===== src/rtl/mem_access_ctrl_if.sv =====
// Word-wide memory bus between mem_access_ctrl (master) and the DataMemory block (slave).
interface mem_access_ctrl_if;
  logic        mem_valid;
  logic [31:0] mem_addr;
  logic        mem_write_enabled;
  logic [31:0] mem_w_data;
  logic [31:0] mem_r_data;
  logic [1:0]  mem_status;

  modport master (
    output mem_valid, mem_addr, mem_write_enabled, mem_w_data,
    input  mem_r_data, mem_status
  );

  modport slave (
    input  mem_valid, mem_addr, mem_write_enabled, mem_w_data,
    output mem_r_data, mem_status
  );
endinterface


===== src/rtl/mem_access_ctrl.sv =====
// MEM-stage controller: turns byte/half/word loads and stores into word transactions,
// with read-modify-write for sub-word stores, load extension, alignment and timeout errors.
module mem_access_ctrl #(
  parameter int MAX_WAIT = 255
) (
  input  logic               clk,
  input  logic               reset,
  input  logic               req_valid,
  input  logic               req_write,
  input  logic [1:0]         req_size,
  input  logic               req_signed,
  input  logic [31:0]        req_addr,
  input  logic [31:0]        req_wdata,
  output logic               stall,
  output logic               resp_valid,
  output logic [31:0]        resp_rdata,
  output logic               addr_error,
  output logic               mem_error,
  mem_access_ctrl_if.master  bus
);

  typedef enum logic [1:0] {IDLE, RD, WR, DONE} state_t;

  localparam logic [7:0] WAIT_LAST = 8'(MAX_WAIT - 1);

  state_t      state;
  state_t      next_state;
  logic        armed;
  logic [7:0]  wait_cnt;
  logic        mem_valid_q;
  logic [31:0] mem_addr_q;
  logic        mem_we_q;
  logic [31:0] mem_w_data_q;
  logic [31:0] resp_rdata_q;
  logic        addr_error_q;
  logic        mem_error_q;

  logic        bad_access;
  logic        word_store;
  logic        waiting;
  logic        complete;
  logic        timeout;
  logic [7:0]  rd_byte;
  logic [15:0] rd_half;
  logic [31:0] load_data;
  logic [31:0] merged_word;
  logic [4:0]  lane_shift;

  // Request decode, handshake qualification and lane extract/merge.
  always_comb begin
    bad_access = 1'b0;
    case (req_size)
      2'b00:   bad_access = 1'b0;
      2'b01:   bad_access = req_addr[0];
      2'b10:   bad_access = |req_addr[1:0];
      default: bad_access = 1'b1;
    endcase
    word_store = req_write && (req_size == 2'b10);
    waiting    = (state == RD) || (state == WR);
    // A done status only counts once the memory has been seen idle in this wait state.
    complete   = waiting && armed && (bus.mem_status == 2'b10);
    timeout    = waiting && !complete && (wait_cnt == WAIT_LAST);

    rd_byte = bus.mem_r_data[7:0];
    case (req_addr[1:0])
      2'd0: rd_byte = bus.mem_r_data[7:0];
      2'd1: rd_byte = bus.mem_r_data[15:8];
      2'd2: rd_byte = bus.mem_r_data[23:16];
      2'd3: rd_byte = bus.mem_r_data[31:24];
      default: rd_byte = bus.mem_r_data[7:0];
    endcase
    rd_half = req_addr[1] ? bus.mem_r_data[31:16] : bus.mem_r_data[15:0];

    load_data   = bus.mem_r_data;
    merged_word = bus.mem_r_data;
    lane_shift  = 5'd0;
    case (req_size)
      2'b00: begin
        load_data   = {{24{req_signed & rd_byte[7]}}, rd_byte};
        lane_shift  = {req_addr[1:0], 3'b000};
        merged_word = (bus.mem_r_data & ~(32'h0000_00FF << lane_shift))
                    | ({24'h0, req_wdata[7:0]} << lane_shift);
      end
      2'b01: begin
        load_data   = {{16{req_signed & rd_half[15]}}, rd_half};
        lane_shift  = {req_addr[1], 4'b0000};
        merged_word = (bus.mem_r_data & ~(32'h0000_FFFF << lane_shift))
                    | ({16'h0, req_wdata[15:0]} << lane_shift);
      end
      default: begin
        load_data   = bus.mem_r_data;
        merged_word = bus.mem_r_data;
      end
    endcase
  end

  always_ff @(posedge clk or posedge reset) begin
    if (reset) state <= IDLE;
    else       state <= next_state;
  end

  always_comb begin
    next_state = state;
    case (state)
      IDLE: if (req_valid) next_state = bad_access ? DONE : (word_store ? WR : RD);
      RD:   if (complete) next_state = req_write ? WR : DONE;
            else if (timeout) next_state = DONE;
      WR:   if (complete || timeout) next_state = DONE;
      DONE: next_state = IDLE;
      default: next_state = IDLE;
    endcase
  end

  always_comb begin
    resp_valid = (state == DONE);
    stall      = req_valid && (state != DONE);
  end

  // Memory-side registers are loaded on entry to a wait state and cleared when leaving it.
  always_ff @(posedge clk or posedge reset) begin
    if (reset) begin
      armed        <= 1'b0;
      wait_cnt     <= 8'd0;
      mem_valid_q  <= 1'b0;
      mem_addr_q   <= 32'h0;
      mem_we_q     <= 1'b0;
      mem_w_data_q <= 32'h0;
      resp_rdata_q <= 32'h0;
      addr_error_q <= 1'b0;
      mem_error_q  <= 1'b0;
    end else begin
      case (state)
        IDLE: begin
          if (req_valid) begin
            if (bad_access) begin
              addr_error_q <= 1'b1;
            end else begin
              mem_valid_q  <= 1'b1;
              mem_addr_q   <= {req_addr[31:2], 2'b00};
              mem_we_q     <= word_store;
              mem_w_data_q <= word_store ? req_wdata : 32'h0;
              armed        <= 1'b0;
              wait_cnt     <= 8'd0;
            end
          end
        end
        RD, WR: begin
          wait_cnt <= wait_cnt + 8'd1;
          if (bus.mem_status == 2'b00) armed <= 1'b1;
          if (complete && (state == RD) && req_write) begin
            mem_we_q     <= 1'b1;
            mem_w_data_q <= merged_word;
            armed        <= 1'b0;
            wait_cnt     <= 8'd0;
          end else if (complete || timeout) begin
            mem_valid_q  <= 1'b0;
            mem_addr_q   <= 32'h0;
            mem_we_q     <= 1'b0;
            mem_w_data_q <= 32'h0;
            armed        <= 1'b0;
            wait_cnt     <= 8'd0;
            if (timeout)            mem_error_q  <= 1'b1;
            else if (state == RD)   resp_rdata_q <= load_data;
          end
        end
        DONE: begin
          resp_rdata_q <= 32'h0;
          addr_error_q <= 1'b0;
          mem_error_q  <= 1'b0;
        end
        default: ;
      endcase
    end
  end

  assign resp_rdata            = resp_rdata_q;
  assign addr_error            = addr_error_q;
  assign mem_error             = mem_error_q;
  assign bus.mem_valid         = mem_valid_q;
  assign bus.mem_addr          = mem_addr_q;
  assign bus.mem_write_enabled = mem_we_q;
  assign bus.mem_w_data        = mem_w_data_q;

endmodule

===== src/flat_wrapper.sv =====
// flat-port wrapper written by rule: the top's interface ports become plain ports
module mem_access_ctrl_flat 
#(
  parameter int MAX_WAIT = 255
)
  (clk, reset, req_valid, req_write, req_size, req_signed, req_addr, req_wdata, stall, resp_valid, resp_rdata, addr_error, mem_error, bus_mem_valid, bus_mem_addr, bus_mem_write_enabled, bus_mem_w_data, bus_mem_r_data, bus_mem_status);
  mem_access_ctrl_if bus_i ();
  input  logic clk;
  input  logic reset;
  input  logic req_valid;
  input  logic req_write;
  input  logic [1:0] req_size;
  input  logic req_signed;
  input  logic [31:0] req_addr;
  input  logic [31:0] req_wdata;
  output logic stall;
  output logic resp_valid;
  output logic [31:0] resp_rdata;
  output logic addr_error;
  output logic mem_error;
  output wire logic [$bits(bus_i.mem_valid)-1:0] bus_mem_valid;
  output wire logic [$bits(bus_i.mem_addr)-1:0] bus_mem_addr;
  output wire logic [$bits(bus_i.mem_write_enabled)-1:0] bus_mem_write_enabled;
  output wire logic [$bits(bus_i.mem_w_data)-1:0] bus_mem_w_data;
  input wire logic [$bits(bus_i.mem_r_data)-1:0] bus_mem_r_data;
  input wire logic [$bits(bus_i.mem_status)-1:0] bus_mem_status;
  assign bus_mem_valid = bus_i.mem_valid;
  assign bus_mem_addr = bus_i.mem_addr;
  assign bus_mem_write_enabled = bus_i.mem_write_enabled;
  assign bus_mem_w_data = bus_i.mem_w_data;
  assign bus_i.mem_r_data = bus_mem_r_data;
  assign bus_i.mem_status = bus_mem_status;
  mem_access_ctrl #(.MAX_WAIT(MAX_WAIT)) u_core (.clk(clk), .reset(reset), .req_valid(req_valid), .req_write(req_write), .req_size(req_size), .req_signed(req_signed), .req_addr(req_addr), .req_wdata(req_wdata), .stall(stall), .resp_valid(resp_valid), .resp_rdata(resp_rdata), .addr_error(addr_error), .mem_error(mem_error), .bus(bus_i));
endmodule

===== config.mk =====
export PLATFORM = ihp-sg13g2
export DESIGN_NAME = mem_access_ctrl_flat
export DESIGN_NICKNAME = d
export VERILOG_FILES = /design/src/rtl/mem_access_ctrl_if.sv /design/src/rtl/mem_access_ctrl.sv /design/src/flat_wrapper.sv
export SDC_FILE = /design/constraint.sdc
export NUM_CORES = 1
export LEC_CHECK = 0
export BUFFER_PORTS_ARGS = -buffer_cell sg13g2_buf_2
export CAP_MARGIN = 10
export CORE_MARGIN = 22
export CORE_UTILIZATION = 55
export CTS_BUF_LIST = sg13g2_buf_8 sg13g2_buf_16
export DETAILED_ROUTE_END_ITERATION = 6
export PLACE_DENSITY = 0.94
export SLEW_MARGIN = 20
export SYNTH_ARGS = -nofsm -noshare
export SYNTH_HDL_FRONTEND = slang
export SYNTH_SLANG_ARGS = --single-unit

===== constraint.sdc =====
create_clock -name clk -period 3.5 [get_ports clk]
set_input_delay 0.175 -clock clk [delete_from_list [all_inputs] [get_ports clk]]
set_output_delay 0.175 -clock clk [all_outputs]
set_load 0.005 [all_outputs]

===== ihp-sg13g2_excerpts/config.mk =====
# Some lines of ihp-sg13g2/config.mk
# A value set with ?= is a default, which the design's own settings replace.
export DONT_USE_CELLS += \
sg13g2_lgcp_1 \
sg13g2_sighold \
sg13g2_slgcp_1 \
sg13g2_dfrbp_2
export CORE_MARGIN ?= 17.5
export PLACE_DENSITY ?= 0.65
export MIN_ROUTING_LAYER    ?= Metal2
export MAX_ROUTING_LAYER    ?= Metal5

===== ihp-sg13g2_excerpts/tech.lef =====
# Some lines of ihp-sg13g2/lef/sg13g2_tech.lef
LAYER Metal1
  TYPE ROUTING ;
  DIRECTION HORIZONTAL ;
  PITCH 0.42 ;
  WIDTH 0.16 ;
END Metal1
LAYER Metal2
  TYPE ROUTING ;
  DIRECTION VERTICAL ;
  PITCH 0.48 ;
  WIDTH 0.20 ;
END Metal2
LAYER Metal3
  TYPE ROUTING ;
  DIRECTION HORIZONTAL ;
  PITCH 0.42 ;
  WIDTH 0.20 ;
END Metal3
LAYER Metal4
  TYPE ROUTING ;
  DIRECTION VERTICAL ;
  PITCH 0.48 ;
  WIDTH 0.20 ;
END Metal4
LAYER Metal5
  TYPE ROUTING ;
  DIRECTION HORIZONTAL ;
  PITCH 0.42 ;
  WIDTH 0.20 ;
END Metal5
# Some lines of ihp-sg13g2/lef/sg13g2_stdcell.lef
SITE CoreSite
  CLASS CORE ;
  SIZE 0.48 BY 3.78 ;
END CoreSite

===== ihp-sg13g2_excerpts/setRC.tcl =====
# Some lines of ihp-sg13g2/setRC.tcl
# kohm/um and pF/um, for estimates until the routed wires are extracted.
set_layer_rc -layer Metal2 -resistance 2.53519E-03 -capacitance 1.69121E-04
set_layer_rc -layer Metal3 -resistance 1.54329E-03 -capacitance 1.82832E-04
set_layer_rc -layer Metal4 -resistance 6.31424E-04 -capacitance 1.66454E-04
set_layer_rc -layer Metal5 -resistance 6.84051E-04 -capacitance 8.57431E-05
set_wire_rc -signal -resistance 2.07259E-03 -capacitance 1.73072E-04
set_wire_rc -clock -resistance 2.48603E-03 -capacitance 1.44812E-04

===== ihp-sg13g2_excerpts/cells.lib =====
/* Parts of the Liberty data used for synthesis and timing (excerpt, values as in the source).
   Cells: for some kinds of gate, the type with the most instances after synthesis (run 1). It also
   covers part of the worst setup path after layout (run 1). Delay tables are given for some arcs of
   that path. Further tables are examples, with their first few index points only. Other cells,
   attributes and tables are omitted. */
/* ihp-sg13g2/lib/sg13g2_stdcell_typ_1p20V_25C.lib */
library (sg13g2_stdcell_typ_1p20V_25C) {
  delay_model : table_lookup;
  capacitive_load_unit (1,pf);
  leakage_power_unit : "1pW";
  time_unit : "1ns";
  voltage_unit : "1V";
  nom_temperature : 25;
  nom_voltage : 1.2;
  operating_conditions (sg13g2_stdcell_typ_1p20V_25C) {
    process : 1;
    temperature : 25;
    voltage : 1.2;
  }
  lu_table_template (TIMING_DELAY_7x7ds1) {
    variable_1 : input_net_transition;
    variable_2 : total_output_net_capacitance;
  }
  power_lut_template (passive_POWER_7x1ds1) {
    variable_1 : input_transition_time;
  }
  cell (sg13g2_buf_1) {
    area : 7.2576;
    pin (X) {
      direction : "output";
      function : "A";
      timing () {
        related_pin : "A";
        timing_sense : positive_unate;
        timing_type : combinational;
        cell_rise (TIMING_DELAY_7x7ds1) {
          index_1 ("0.0186, 0.0966, 0.174, 0.3294, 0.6408, 1.263, 2.5074");
          index_2 ("0.001, 0.0234, 0.039, 0.0648, 0.108, 0.18, 0.3");
          values ( \
            "0.0497009, 0.115315, 0.158891, 0.230819, 0.350969, 0.551218, 0.884669", \
            "0.0829743, 0.149228, 0.192875, 0.26469, 0.385024, 0.585176, 0.91895", \
            "0.103788, 0.170779, 0.214343, 0.286279, 0.406452, 0.606907, 0.940268", \
            "0.132908, 0.202704, 0.246186, 0.317797, 0.437829, 0.63809, 0.971759", \
            "0.172056, 0.249008, 0.292117, 0.363637, 0.483223, 0.683356, 1.01661", \
            "0.224761, 0.315172, 0.358203, 0.429152, 0.5489, 0.747993, 1.08054", \
            "0.295565, 0.406667, 0.45348, 0.525325, 0.64542, 0.845755, 1.1786" \
          );
        }
      }
    }
    pin (A) {
      direction : "input";
      capacitance : 0.00226339;
    }
  }
  cell (sg13g2_dfrbpq_1) {
    area : 48.9888;
    cell_leakage_power : 510.516;
    pin (Q) {
      direction : "output";
      function : "IQ";
      timing () {
        related_pin : "CLK";
        timing_sense : non_unate;
        timing_type : rising_edge;
        cell_rise (TIMING_DELAY_7x7ds1) {
          index_1 ("0.0186, 0.0966, 0.174, 0.3294, 0.6408, 1.263, 2.5074");
          index_2 ("0.001, 0.0234, 0.039, 0.0648, 0.108, 0.18, 0.3");
          values ( \
            "0.156312, 0.221556, 0.264872, 0.336742, 0.456284, 0.655461, 0.98727", \
            "0.193883, 0.259702, 0.303134, 0.374646, 0.494267, 0.693571, 1.02603", \
            "0.219552, 0.28525, 0.328671, 0.400172, 0.519756, 0.718981, 1.05283", \
            "0.258003, 0.323679, 0.367198, 0.438686, 0.558207, 0.75734, 1.0894", \
            "0.313349, 0.378983, 0.422406, 0.494019, 0.613563, 0.812697, 1.14462", \
            "0.389671, 0.455303, 0.498808, 0.570266, 0.689911, 0.889149, 1.22102", \
            "0.492522, 0.55849, 0.601935, 0.673454, 0.793027, 0.992345, 1.32417" \
          );
        }
      }
    }
    pin (CLK) {
      direction : "input";
      capacitance : 0.00276968;
      internal_power () {
        rise_power (passive_POWER_7x1ds1) {
          index_1 ("0.0186, 0.0966");
          values ( \
            "0.0110468, 0.0106605" \
          );
        }
      }
    }
    pin (D) {
      direction : "input";
      capacitance : 0.00141962;
    }
    pin (RESET_B) {
      direction : "input";
      capacitance : 0.00508666;
    }
    ff (IQ,IQN) {
      clear : "RESET_B'";
      clocked_on : "CLK";
      next_state : "D";
    }
  }
  cell (sg13g2_mux2_1) {
    area : 18.144;
    cell_leakage_power : 246.339;
    pin (X) {
      direction : "output";
      function : "(!S*A0)+(S*A1)";
    }
    pin (A0) {
      direction : "input";
      capacitance : 0.00278055;
    }
    pin (A1) {
      direction : "input";
      capacitance : 0.00288461;
    }
    pin (S) {
      direction : "input";
      capacitance : 0.00505031;
    }
  }
  cell (sg13g2_nand4_1) {
    area : 10.8864;
    pin (Y) {
      direction : "output";
      function : "!(A*B*C*D)";
      timing () {
        related_pin : "B";
        timing_sense : negative_unate;
        timing_type : combinational;
        cell_fall (TIMING_DELAY_7x7ds1) {
          index_1 ("0.0186, 0.0966, 0.174, 0.3294, 0.6408, 1.263, 2.5074");
          index_2 ("0.001, 0.0234, 0.039, 0.0648, 0.108, 0.18, 0.3");
          values ( \
            "0.0712232, 0.249198, 0.371532, 0.573904, 0.912287, 1.4768, 2.41725", \
            "0.0971045, 0.281225, 0.404159, 0.607289, 0.945852, 1.51009, 2.45048", \
            "0.115536, 0.311595, 0.435433, 0.638403, 0.97753, 1.54208, 2.48256", \
            "0.142168, 0.366828, 0.495835, 0.701153, 1.0408, 1.60588, 2.54714", \
            "0.179651, 0.458491, 0.602686, 0.821321, 1.16821, 1.73442, 2.67545", \
            "0.235331, 0.597597, 0.774187, 1.02576, 1.4034, 1.98936, 2.93715", \
            "0.322433, 0.80121, 1.02814, 1.34115, 1.78887, 2.44142, 3.4374" \
          );
        }
      }
    }
    pin (A) {
      direction : "input";
      capacitance : 0.00287103;
    }
    pin (B) {
      direction : "input";
      capacitance : 0.00301034;
    }
    pin (C) {
      direction : "input";
      capacitance : 0.00302907;
    }
    pin (D) {
      direction : "input";
      capacitance : 0.00299934;
    }
  }
  cell (sg13g2_nor2_1) {
    area : 7.2576;
    cell_leakage_power : 82.9235;
    pin (Y) {
      direction : "output";
      function : "!(A+B)";
    }
    pin (A) {
      direction : "input";
      capacitance : 0.00304068;
    }
    pin (B) {
      direction : "input";
      capacitance : 0.00291906;
    }
  }
  cell (sg13g2_o21ai_1) {
    area : 9.072;
    cell_leakage_power : 126.64;
    pin (Y) {
      direction : "output";
      function : "!((A1+A2)*B1)";
    }
    pin (A1) {
      direction : "input";
      capacitance : 0.00337155;
    }
    pin (A2) {
      direction : "input";
      capacitance : 0.0033406;
    }
    pin (B1) {
      direction : "input";
      capacitance : 0.00320963;
    }
  }
}

# ---- After elaboration in Yosys (flattened, before gate mapping)
# Index checks and enable logic that the tools add are counted.
dict set report op_classes {
  muxes 55
  n_shift 4
  eq_ne 23
  addsub 1
  bitwise 8
  n_reduce_logical 28
}
# op n
set op_table {}
lappend op_table {{$mux 32} 12}
lappend op_table {{$pmux 32 s2} 5}
lappend op_table {{$and 32x32->32} 2}
lappend op_table {{$not 32->32} 2}
lappend op_table {{$or 32x32->32} 2}
lappend op_table {{$mux 8} 4}
lappend op_table {{$pmux 8 s4} 1}
lappend op_table {{$shl 16x5->32} 1}
lappend op_table {{$shl 16x5->32 const A} 1}
lappend op_table {{$shl 8x5->32} 1}
lappend op_table {{$shl 8x5->32 const A} 1}
lappend op_table {{$mux 1} 18}
lappend op_table {{$mux 16} 1}
lappend op_table {{$pmux 8 s2} 1}
lappend op_table {{$eq 2x2->1 const B} 6}
lappend op_table {{$mux 2} 6}
lappend op_table {{$ne 2x2->1 const B} 6}
lappend op_table {{$reduce_and 4->1} 3}
lappend op_table {{$pmux 1 s2} 5}
lappend op_table {{$reduce_and 5->1} 2}
lappend op_table {{$reduce_and 3->1} 3}
lappend op_table {{$add 8x1->8 const B} 1}
lappend op_table {{$eq 8x8->1 const B} 1}
lappend op_table {{$logic_and 1x1->1} 8}
lappend op_table {{other kinds (12)} 26}
dict set report totals {
  register_bits 111
  elab_cells 129
  in_bits 105
  output_inout_bits 102
}

# ---- Logic depth before layout (Yosys ltp)
# Gate-level depths: netlist (run 1).
dict set report depth {
  word_depth 11
  ltp_mapped 10
  depth_no_buf 5
}

# ---- Worst setup path after synthesis (run 1)
# OpenSTA, ideal clock, no wires.
dict set report synth_path {
  kind {register -> register}
  start {reg u_core.wait_cnt[2]}
  end {reg u_core.mem_addr_q[10], in the netlist u_core.bus.mem_addr[10]}
  period_less_slack_ns 1.333
  setup_time_ns 0.118
  stages_incl_launch_ff 8
  required_ns 3.382
  arrival_time_ns 1.215
  n_path_buf 2
  slack_ns 2.167
  cell_sequence {dfrbpq_1 -> nand4_1 -> or4_1 -> a221oi_1 -> buf_2 -> nand2_2 -> buf_8 -> mux2_1}
}
dict set report synth_between {
  elab_chain_cells 5
}
# element line_no
set synth_rtl {}
lappend synth_rtl {{from (decl)} mem_access_ctrl.sv:29} ;# logic [7:0] wait_cnt;
lappend synth_rtl {{from (signal assigned)} mem_access_ctrl.sv:148} ;# wait_cnt <= wait_cnt + 8'd1;
lappend synth_rtl {{$eq 8x8->1} mem_access_ctrl.sv:62} ;# timeout = waiting && !complete && (wait_cnt == WAIT_LAST);
lappend synth_rtl {{$logic_and 1x1->1} mem_access_ctrl.sv:62}
lappend synth_rtl {{$logic_or 1x1->1} mem_access_ctrl.sv:155} ;# end else if (complete || timeout) begin
lappend synth_rtl {{$ne 2x1->1 (no source line)} n/a}
lappend synth_rtl {{$reduce_and 5->1 (no source line)} n/a}
lappend synth_rtl {{to (signal assigned)} mem_access_ctrl.sv:139} ;# mem_addr_q <= {req_addr[31:2], 2'b00};
lappend synth_rtl {{to (decl)} mem_access_ctrl.sv:31} ;# logic [31:0] mem_addr_q;
# Every way passes these cells.
# A chain may end at the register's enable or synchronous reset.

# ---- Worst setup path in the final report (run 1)
dict set report layout_path {
  start {reg u_core.wait_cnt[2]}
  end {reg u_core.mem_w_data_q[13], in the netlist u_core.bus.mem_w_data[13]}
}
dict set report layout_between {
  elab_chain_cells 5
}
# element line_no
set layout_rtl {}
lappend layout_rtl {{$eq 8x8->1} mem_access_ctrl.sv:62}
lappend layout_rtl {{$logic_and 1x1->1} mem_access_ctrl.sv:62}
lappend layout_rtl {{$logic_or 1x1->1} mem_access_ctrl.sv:155}
lappend layout_rtl {{$ne 3x1->1 (no source line)} n/a}
lappend layout_rtl {{$reduce_and 4->1 (no source line)} n/a}
lappend layout_rtl {{to (signal assigned)} mem_access_ctrl.sv:141} ;# mem_w_data_q <= word_store ? req_wdata : 32'h0;
lappend layout_rtl {{to (signal assigned)} mem_access_ctrl.sv:152} ;# mem_w_data_q <= merged_word;
lappend layout_rtl {{to (decl)} mem_access_ctrl.sv:33} ;# logic [31:0] mem_w_data_q;
# Every way passes these cells.

# ---- Cells and area after synthesis (run 1), for the excerpt's cell types
# cell_type n total_area_um2
set synth_cell_usage {}
lappend synth_cell_usage {dfrbpq_1 109 5339.8}
lappend synth_cell_usage {o21ai_1 65 589.7}
lappend synth_cell_usage {nor2_1 63 457.2}
lappend synth_cell_usage {mux2_1 58 1052.4}
lappend synth_cell_usage {buf_1 35 254.0}
lappend synth_cell_usage {nand4_1 1 10.9}
lappend synth_cell_usage {{other types (24)} 266 2634.5}
lappend synth_cell_usage {{all cells} 597 10338.4}

# ---- Worst setup path after layout (run 1), arc by arc
# Loads are pin plus wire capacitance. Wire resistance can move a delay away from a plain table lookup.
dict set report layout_launch {
  kind {register -> register}
  launch_clock_arrival_ns 0.2889
}
# cell_type arc edges wire_delay_in_ns input_slew_ns fanout load_pF cell_delay_ns
set layout_arcs {}
lappend layout_arcs {dfrbpq_1 CLK->Q rise->rise 0.0000 0.0293 4 0.0207 0.2188}
lappend layout_arcs {nand4_1 B->Y rise->fall 0.0002 0.0914 4 0.0174 0.2294}
lappend layout_arcs {or4_1 C->X fall->fall 0.0002 0.2205 3 0.0129 0.2705}
lappend layout_arcs {a221oi_1 B1->Y fall->rise 0.0002 0.0751 3 0.0189 0.2766}
lappend layout_arcs {buf_1 A->X rise->rise 0.0004 0.2913 8 0.0293 0.2112}
lappend layout_arcs {buf_1 A->X rise->rise 0.0002 0.1267 6 0.0218 0.1527}
lappend layout_arcs {buf_1 A->X rise->rise 0.0001 0.0967 8 0.0441 0.2066}
lappend layout_arcs {buf_1 A->X rise->rise 0.0004 0.1846 8 0.0330 0.1996}
lappend layout_arcs {nor2_1 B->Y rise->fall 0.0002 0.1405 1 0.0090 0.0815}
lappend layout_arcs {a21oi_1 B1->Y fall->rise 0.0002 0.0561 1 0.0061 0.0888}
dict set report layout_path_end {
  arrival_time_ns 2.2268
  required_ns 3.6631
  slack_ns 1.4363
}

==> results of run 1 <==
==> where the power goes <==
part           switching, mW  internal [mW]  total (mW)
Clock                  0.351          0.686        1.04
Combinational          0.833          0.822        1.66
Sequential             0.145           2.33        2.47
Total                   1.33           3.84        5.17
==> metal layers <==
layer   up-vias  part of all wire  track usage  routed length [um]
Metal5        -           0.00022            0                   6
Metal4        8             0.060      0.00984                1620
Metal3      218              0.42        0.158               11300
Metal2     2507              0.52        0.281               14200
Metal1     2653                 -            -                   -
==> logic make-up after synthesis <==
kind of cell           after synthesis  synth area share
AND/OR/NAND/NOR                    184             0.153
AO/OA/AOI/OAI                      164             0.160
flip-flops                         109             0.516
buffers and inverters               72            0.0556
multiplexers                        58             0.102
XOR/XNOR                             9            0.0126
other                                1          0.000702
==> worst max-delay path: cells and delay by family, from the launching register on <==
| family | cells | cell delay, ps |
|---|---|---|
| flops | 1 | 220 |
| simple gates | 3 | 580 |
| buf+inv | 4 | 770 |
| compound gates | 2 | 370 |
==> flip-flops by register name, summed over array words and instances, names as in the netlist <==
signal / count
u_core.bus.mem_w_data: 32
u_core.wait_cnt: 8
u_core.bus.mem_addr: 30
u_core.state: 2
u_core.mem_error: 1
u_core.resp_rdata: 32
u_core.armed: 1
u_core.addr_error: 1
u_core.bus.mem_valid: 1
u_core.bus.mem_write_enabled: 1
==> how the worst max path moves through the flow <==
stage / from / cells after the start / to / slack, ps
5_1_grt: u_core.wait_cnt[2] / 9 / u_core.bus.mem_w_data[13] / 1260
2_1_floorplan: reset / 1 / u_core.addr_error / 1250
6_report: u_core.wait_cnt[2] / 9 / u_core.bus.mem_w_data[13] / 1440
4_1_cts: u_core.wait_cnt[2] / 9 / u_core.bus.mem_w_data[13] / 1460
3_3_place_gp: bus_mem_status[0] / 10 / u_core.bus.mem_w_data[11] / 1540
3_5_place_dp: bus_mem_status[0] / 10 / u_core.bus.mem_w_data[13] / 1410
==> placed cells by master (no fill, tap or decap), types with 23 or more instances in the layout <==
cell type / n
inv_1: 23
mux2_1: 58
buf_2: 204
a22oi_1: 49
a21oi_1: 33
nand2_1: 31
dfrbpq_1: 109
and2_1: 36
o21ai_1: 65
nor2_1: 63
buf_1: 66
==> metrics by stage <==
| step | setup slack [ps] | instance area [um^2] | hold WS (ps) |
|---|---|---|---|
| after CTS | 1460 | 13000 | 87.4 |
| after detailed placement | 1410 | 12200 | 277 |
| after global placement | 1540 | 12200 | 270 |
| after global routing | 1260 | 13000 | 83.7 |
| after floorplan | 1250 | 10300 | 268 |
| final | 1440 | 13000 | 106 |
==> layout make-up <==
class                   instances  area, um^2  area share
inverters                      20         109     0.00839
multi-input cells             415        4420       0.340
repair buffers                270        2330       0.180
tie cells                       2        14.5     0.00112
clock buffers                  17         749      0.0577
flip-flops and latches        109        5340       0.411
clock inverters                 3        16.3     0.00126
==> results.py, run 1 <==
metrics = {
    "outcome": {
        "status": "finished with violations",
        "violations": "fanout limit",
    },
    "die": {
        "core-area_um2": 18600,
        "die_w_um": 181,
        "dieArea_um2": 32800,
        "io_pins": 207,
        "start_util": 0.555,
        "placementRows": 36,
        "nWellTaps": 0,
        "die_h_um": 181,
    },
    "sta": {
        "period_needed_ps": 2060,
        "worstMarginPinSlew_ps": 484,
        "skew_ps": 7.67,
        "fin_crit_sh": 0.590,
        "fin_setup_tns_ps": 0,
        "final-setup-viol-count": 0,
        "max_freq_mhz": 485,
        "rsz0062_at_grt": "no",
        "hold_viol": 0,
        "drv_fanout": 1,
        "final-max-slew-violation-count": 0,
        "slew_headroom": 0.807,
    },
    "routing": {
        "wl_mm": 27.1,
        "via_per_inst": 6.44,
        "initialDrtViolationCount": 411,
        "route.detailed.wl_per_inst_um": 32.4,
        "ant_nets": 0,
        "drc_errors": 0,
        "first_pass_iters": 5,
        "vias": 5386,
    },
    "layout": {
        "drive_above_1_share": 0.268,
        "antenna_cells": 0,
        "layout.nets": 940,
        "area.growth.synth_to_final_pct": 25.5,
        "fin_cells": 836,
        "post-route-util": 0.697,
        "nFillCells": 866,
    },
    "clock_network": {
        "clkSlewWorstSetupHoldPaths_ps": 30,
        "cts_sinks": 109,
        "root_buffer": "buf_8",
        "cts_inserted_buffers": 17,
        "hold_buffers": 0,
        "cts_setup_buffers": 0,
        "cts_max_level": 4,
        "cts_resized": 0,
        "clk-insertion-delay-late_ps": 290,
        "tritoncts": "built",
        "clockBufferDepth": 2,
    },
    "critical_path": {
        "cp_common_cell": "buf_1",
        "reg2reg_depth": 9,
        "r2r_slack_ps": 1440,
        "path_class": "reg2reg",
        "arrival_ps": 2230,
        "path_cells": "nand4_1 > or4_1 > a221oi_1 > buf_1 > buf_1 > buf_1 > buf_1 > nor2_1 > a21oi_1",
        "crit_path_max_fanout": 8,
        "r2r-start": "u_core.wait_cnt[2]",
        "cp-start-kind": "flip-flop",
        "r2r_end": "u_core.bus.mem_w_data[13]",
        "slowest_delay_ps": 280,
        "end_kind": "flip-flop",
        "slowest_stage": "a221oi_1",
        "required_ps": 3660,
    },
    "logic_synthesis": {
        "synthTopCellsByCount": "dfrbpq_1, o21ai_1, nor2_1",
        "yosysWarnings": 1,
        "synth-main-ff-cell": "dfrbpq_1",
        "synth_most_common_cell": "dfrbpq_1",
        "synth_area_leaders": "dfrbpq_1, mux2_1, o21ai_1",
        "synth_area_um2": 10300,
        "ys_types": 30,
        "synth_seq_cells": 109,
        "avgSynthCellArea_um2": 17.3,
        "ys_seq_area_frac": 0.516,
        "syn_inst": 597,
        "yosysTopAreaCellShare": 0.516,
        "synth_top_area_cell": "dfrbpq_1",
    },
    "worst_hold_path": {
        "min_to": "u_core.bus.mem_w_data[22]",
        "hp-start": "req_wdata[22]",
        "hold_class": "in2reg",
        "hold_depth": 3,
    },
    "global_route": {
        "antenna_found_initial": 0,
        "grt_max_degree": 17,
        "grt_pass1_vias": 5311,
        "overflow": 0,
        "grt_pass1_wl_mm": 39.8,
        "grtUsageTotal": 0.108,
    },
    "run": {
        "cap_violations": 0,
    },
    "pwr": {
        "powerDensity_nw_per_um2": 398,
        "ir_worst_vdd_uv": 7450,
        "power_mw": 5.17,
        "leakage_nw": 447,
    },
    "placement": {
        "dp_hpwl_mm": 22.4,
        "gp_congestion": 0.589,
        "portBuffers": 204,
        "dp.cells": 816,
    },
}
Note: power is estimated with default switching activity, not from simulation.
==> run 2: changes to the inputs <==
--- a/config.mk
+++ b/config.mk
@@ -8,10 +8,10 @@
 export BUFFER_PORTS_ARGS = -buffer_cell sg13g2_buf_2
 export CAP_MARGIN = 10
 export CORE_MARGIN = 22
-export CORE_UTILIZATION = 55
+export CORE_UTILIZATION = 52
 export CTS_BUF_LIST = sg13g2_buf_8 sg13g2_buf_16
 export DETAILED_ROUTE_END_ITERATION = 6
-export PLACE_DENSITY = 0.94
+export PLACE_DENSITY = 0.9
 export SLEW_MARGIN = 20
 export SYNTH_ARGS = -nofsm -noshare
 export SYNTH_HDL_FRONTEND = slang
==> constraint.sdc (replaced) <==
create_clock -name clk -period 1.9 [get_ports clk]
set_input_delay 0.095 -clock clk [delete_from_list [all_inputs] [get_ports clk]]
set_output_delay 0.095 -clock clk [all_outputs]
set_load 0.005 [all_outputs]
==> run 2 against run 1 <==
Net effect: first-iteration DRC count up 12%; the flow still finishes with violations (fanout limit); die area up 4.4%; via count up 1.3%; sequential power up 85%.
==> results.py, run 2 (synthesized netlist as in run 1, its figures left out) <==
metrics = {
    "outcome": {
        "status": "finished with violations",
        "violations": "fanout limit",
    },
    "sta": {
        "rsz0062_at_grt": "no",
        "period_needed_ps": 1750,
        "drv_fanout": 1,
        "final-setup-viol-count": 0,
        "fin_setup_tns_ps": 0,
        "worstMarginPinSlew_ps": 477,
        "hold_viol": 0,
        "skew_ps": 6.74,
        "fin_crit_sh": 0.923,
        "max_freq_mhz": 570,
        "final-max-slew-violation-count": 0,
        "slew_headroom": 0.810,
    },
    "global_route": {
        "grt_pass1_wl_mm": 40.3,
        "grtUsageTotal": 0.108,
        "grt_max_degree": 17,
        "antenna_found_initial": 0,
        "grt_pass1_vias": 5421,
        "overflow": 0,
    },
    "run": {
        "cap_violations": 0,
    },
    "pwr": {
        "leakage_nw": 517,
        "powerDensity_nw_per_um2": 736,
        "ir_worst_vdd_uv": 11600,
        "power_mw": 9.60,
    },
    "routing": {
        "drc_errors": 0,
        "wl_mm": 27.9,
        "via_per_inst": 6.47,
        "initialDrtViolationCount": 461,
        "ant_nets": 0,
        "route.detailed.wl_per_inst_um": 33.1,
        "first_pass_iters": 5,
        "vias": 5454,
    },
    "critical_path": {
        "r2r_end": "u_core.bus.mem_w_data[10]",
        "startpoint": "u_core.wait_cnt[1]",
        "cp-start-kind": "flip-flop",
        "worstSetupEndpoint": "u_core.bus.mem_w_data[10]",
        "arrival_ps": 1920,
        "r2r_slack_ps": 150,
        "reg2reg_depth": 8,
        "required_ps": 2070,
        "slowest_stage": "or4_1",
        "cp_common_cell": "buf_1",
        "path_class": "reg2reg",
        "r2r-start": "u_core.wait_cnt[1]",
        "crit_path_max_fanout": 8,
        "slowest_delay_ps": 260,
        "end_kind": "flip-flop",
        "path_cells": "nand4_1 > or4_1 > a221oi_1 > buf_1 > buf_1 > buf_1 > nor2_1 > a21oi_1",
    },
    "placement": {
        "gp_congestion": 0.570,
        "portBuffers": 204,
        "dp_hpwl_mm": 22.6,
        "dp.cells": 822,
    },
    "clock_network": {
        "cts_sinks": 109,
        "cts_setup_buffers": 0,
        "tritoncts": "built",
        "clk-insertion-delay-late_ps": 300,
        "root_buffer": "buf_8",
        "clockBufferDepth": 2,
        "cts_resized": 0,
        "clkSlewWorstSetupHoldPaths_ps": 30,
        "cts_inserted_buffers": 17,
        "cts_max_level": 4,
    },
    "die": {
        "core-area_um2": 19700,
        "nWellTaps": 0,
        "dieArea_um2": 34200,
        "io_pins": 207,
        "die_w_um": 185,
        "placementRows": 37,
        "die_h_um": 185,
        "start_util": 0.526,
    },
    "layout": {
        "area.growth.synth_to_final_pct": 26.1,
        "antenna_cells": 0,
        "final_common_cell": "buf_2",
        "drive_above_1_share": 0.270,
        "layout.nets": 947,
        "fin_cells": 843,
        "final_cell_mix": "buf_2, dfrbpq_1, buf_1",
    },
    "worst_hold_path": {
        "hold_class": "in2reg",
    },
}
run 2: changes by cell type in the layout (fill, tap and decap cells not counted), sizes merged:
cell	delta
buf	+6
dlygate4sd3	+1
run 2: metrics by stage:
step	area, um^2	setup WS (ps)	hold WS, ps	utilization
floorplan	10300	567	212	-
global placement	12300	295	273	0.623
detailed placement	12300	242	277	0.623
CTS	13000	207	0.785	0.663
global route	13000	48.2	12.7	0.663
finish	13000	146	20.2	0.663
run 2: layout make-up:
type / count / area, um^2
inverters: 20 / 111
multi-input cells: 415 / 4420
clock buffers: 17 / 749
tie cells: 2 / 14.5
flip-flops and latches: 109 / 5340
fillers: 910 / 6630
clock inverters: 3 / 16.3
repair buffers: 277 / 2400
run 2: how the worst min path moves through the flow:
| stage | start | to | slack, ps | cells past startpoint |
|---|---|---|---|---|
| 4_1_cts | bus_mem_r_data[17] | u_core.resp_rdata[17] | 0.8 | 3 |
| 2_1_floorplan | req_valid | u_core.addr_error | 210 | 2 |
| 3_3_place_gp | u_core.resp_rdata[23] | u_core.resp_rdata[23] | 270 | 2 |
| 5_1_grt | req_wdata[18] | u_core.bus.mem_w_data[18] | 10 | 3 |
| 6_report | bus_mem_r_data[9] | u_core.resp_rdata[9] | 20 | 3 |
| 3_5_place_dp | u_core.resp_rdata[31] | u_core.resp_rdata[31] | 280 | 2 |
run 2: metal layers:
layer   track usage  wire length [um]
Metal2        0.281             14400
Metal3        0.157             11600
Metal4      0.00932              1870
Metal5            0                 0
run 2: repair_timing:
action                     CTS  global route
hold buffers                 1             0
hold endpoints to repair     1             0
setup endpoints to repair    0             0
run 2: worst max-delay path: cells and delay by family (launching register included):
kind,cells,cell delay (ps)
AO/OA/AOI/OAI,2,260
buffers and inverters,3,590
flip-flops,1,230
AND/OR/NAND/NOR,3,540
run 2: report_power, final:
part / total, mW / internal, mW / switching [mW]
Sequential: 4.58 / 4.29 / 0.290
Clock: 1.92 / 1.26 / 0.656
Combinational: 3.10 / 1.54 / 1.55
==> run 3: changes to the inputs <==
--- a/config.mk
+++ b/config.mk
@@ -8,10 +8,10 @@
 export BUFFER_PORTS_ARGS = -buffer_cell sg13g2_buf_2
 export CAP_MARGIN = 10
 export CORE_MARGIN = 22
-export CORE_UTILIZATION = 52
-export CTS_BUF_LIST = sg13g2_buf_8 sg13g2_buf_16
+export CORE_UTILIZATION = 45
+export CTS_BUF_LIST = sg13g2_buf_16
 export DETAILED_ROUTE_END_ITERATION = 6
-export PLACE_DENSITY = 0.9
+export PLACE_DENSITY = 0.8
 export SLEW_MARGIN = 20
 export SYNTH_ARGS = -nofsm -noshare
 export SYNTH_HDL_FRONTEND = slang
==> run 3 against run 2 <==
Net effect: the flow still finishes with violations (fanout limit); die area up 12%; flip-flop and latch count unchanged; setup slack improved by 94 ps; cell area barely moved; routed wire length is 0.79% lower; sequential power about the same; sequential share of layout area about the same; critical endpoint is now u_core.bus.mem_w_data[27].
==> results.py, run 3 (synthesized netlist as in run 1, its figures left out) <==
metrics = {
    "outcome": {
        "status": "finished with violations",
        "violations": "fanout limit",
    },
    "routing": {
        "wl_mm": 27.7,
        "route.detailed.wl_per_inst_um": 32.9,
        "first_pass_iters": 4,
        "vias": 5373,
        "ant_nets": 0,
        "via_per_inst": 6.38,
        "initialDrtViolationCount": 399,
        "drc_errors": 0,
    },
    "placement": {
        "gp_congestion": 0.579,
        "dp_hpwl_mm": 22.8,
        "portBuffers": 204,
        "dp.cells": 822,
    },
    "clock_network": {
        "clockBufferDepth": 2,
        "cts_setup_buffers": 0,
        "cts_inserted_buffers": 17,
        "tritoncts": "built",
        "clkSlewWorstSetupHoldPaths_ps": 30,
        "cts_max_level": 4,
        "root_buffer": "buf_16",
        "clk-insertion-delay-late_ps": 220,
        "cts_sinks": 109,
    },
    "die": {
        "io_pins": 207,
        "die_h_um": 196,
        "placementRows": 39,
        "die_w_um": 196,
        "core-area_um2": 22300,
        "nWellTaps": 0,
        "dieArea_um2": 38300,
        "start_util": 0.464,
    },
    "sta": {
        "hold_ws_ps": 106,
        "hold_viol": 0,
        "slew_headroom": 0.792,
        "max_freq_mhz": 602,
        "period_needed_ps": 1660,
        "skew_ps": 4.98,
        "worstMarginPinSlew_ps": 521,
        "fin_crit_sh": 0.874,
        "rsz0062_at_grt": "no",
        "final-max-slew-violation-count": 0,
        "drv_fanout": 1,
        "fin_setup_tns_ps": 0,
        "final-setup-viol-count": 0,
    },
    "pwr": {
        "powerDensity_nw_per_um2": 735,
        "power_mw": 9.59,
        "ir_worst_vdd_uv": 10200,
        "leakage_nw": 661,
    },
    "layout": {
        "multi_input_area_um2": 4420,
        "area.growth.synth_to_final_pct": 26.2,
        "layout.nets": 946,
        "drive_above_1_share": 0.271,
        "final_cell_mix": "buf_2, dfrbpq_1, buf_1",
        "post-route-util": 0.585,
        "nFillCells": 1196,
        "final_common_cell": "buf_2",
        "fin_cells": 842,
        "antenna_cells": 0,
        "ff_latch_area_um2": 5340,
    },
    "critical_path": {
        "required_ps": 2000,
        "r2r_end": "u_core.bus.mem_w_data[27]",
        "end_kind": "flip-flop",
        "cp-start-kind": "flip-flop",
        "worstSetupEndpoint": "u_core.bus.mem_w_data[27]",
        "r2r-start": "u_core.wait_cnt[1]",
        "arrival_ps": 1760,
        "crit_path_max_fanout": 7,
        "reg2reg_depth": 7,
        "path_class": "reg2reg",
        "r2r_slack_ps": 240,
        "startpoint": "u_core.wait_cnt[1]",
    },
    "global_route": {
        "top_usage_layer": "Metal2",
        "metal2_usage": 0.237,
        "antenna_found_initial": 0,
        "grtUsageTotal": 0.0952,
        "grt_max_degree": 17,
        "grt_use_metal3": 0.150,
        "overflow": 0,
        "use_metal4": 0.00289,
        "grt_pass1_vias": 5516,
        "grt_pass1_wl_mm": 40.5,
    },
    "worst_hold_path": {
        "hold_class": "in2reg",
    },
    "run": {
        "cap_violations": 0,
    },
}
[run 3: cell count changes in the layout (fill, tap and decap cells not counted)]
cell / delta
buf_8: -1
dlygate4sd3_1: -1
buf_16: +1
[run 3: worst min path at each step]
stage	end	cells after the start	slack, ps	from
final	u_core.bus.mem_w_data[1]	3	110	bus_mem_r_data[1]
after global routing	u_core.resp_rdata[8]	3	90	bus_mem_r_data[8]
after CTS	u_core.resp_rdata[25]	3	80	bus_mem_r_data[25]
after detailed placement	u_core.resp_rdata[26]	2	280	u_core.resp_rdata[26]
after global placement	u_core.resp_rdata[24]	2	270	u_core.resp_rdata[24]
after floorplan	u_core.addr_error	2	210	req_valid
[run 3: cell type report]
type                       count  area share
clock buffer                  17      0.0591
clock inverter                 3     0.00125
inverter                      20     0.00848
multi-input combinational    415       0.339
sequential                   109       0.409
tie                            2     0.00111
timing repair buffer         276       0.182
[run 3: per-stage QoR]
stage / instance area, um^2 / worst slack, ps
after floorplan: 10300 / 567
after global placement: 12300 / 232
after detailed placement: 12300 / 167
after CTS: 13000 / 170
after global routing: 13000 / 55.9
final: 13000 / 240
[run 3: worst max-delay path: stages, from the launching register on]
cell and delay, ps:
dfrbpq_1 220, nand4_1 130, or4_1 240, a221oi_1 210, buf_1 200, buf_1 170, buf_1 170, mux2_1 180
[run 3: metal layers]
layer / routed length (um) / up-vias / share of wire
Metal1: - / 2669 / -
Metal2: 14100 / 2507 / 0.51
Metal3: 12100 / 192 / 0.44
Metal4: 1380 / 5 / 0.050
Metal5: 47 / - / 0.0017
[run 3: timing repair]
item | 4_1_cts | 5_1_grt
hold buffers | 0 | 0
setup endpoints to repair | 0 | 2
resized for setup | 0 | 1
[run 3: report_power, final]
part	internal, mW	switching (mW)
Clock	1.30	0.651
Sequential	4.29	0.273
Combinational	1.53	1.54
Total	7.12	2.47
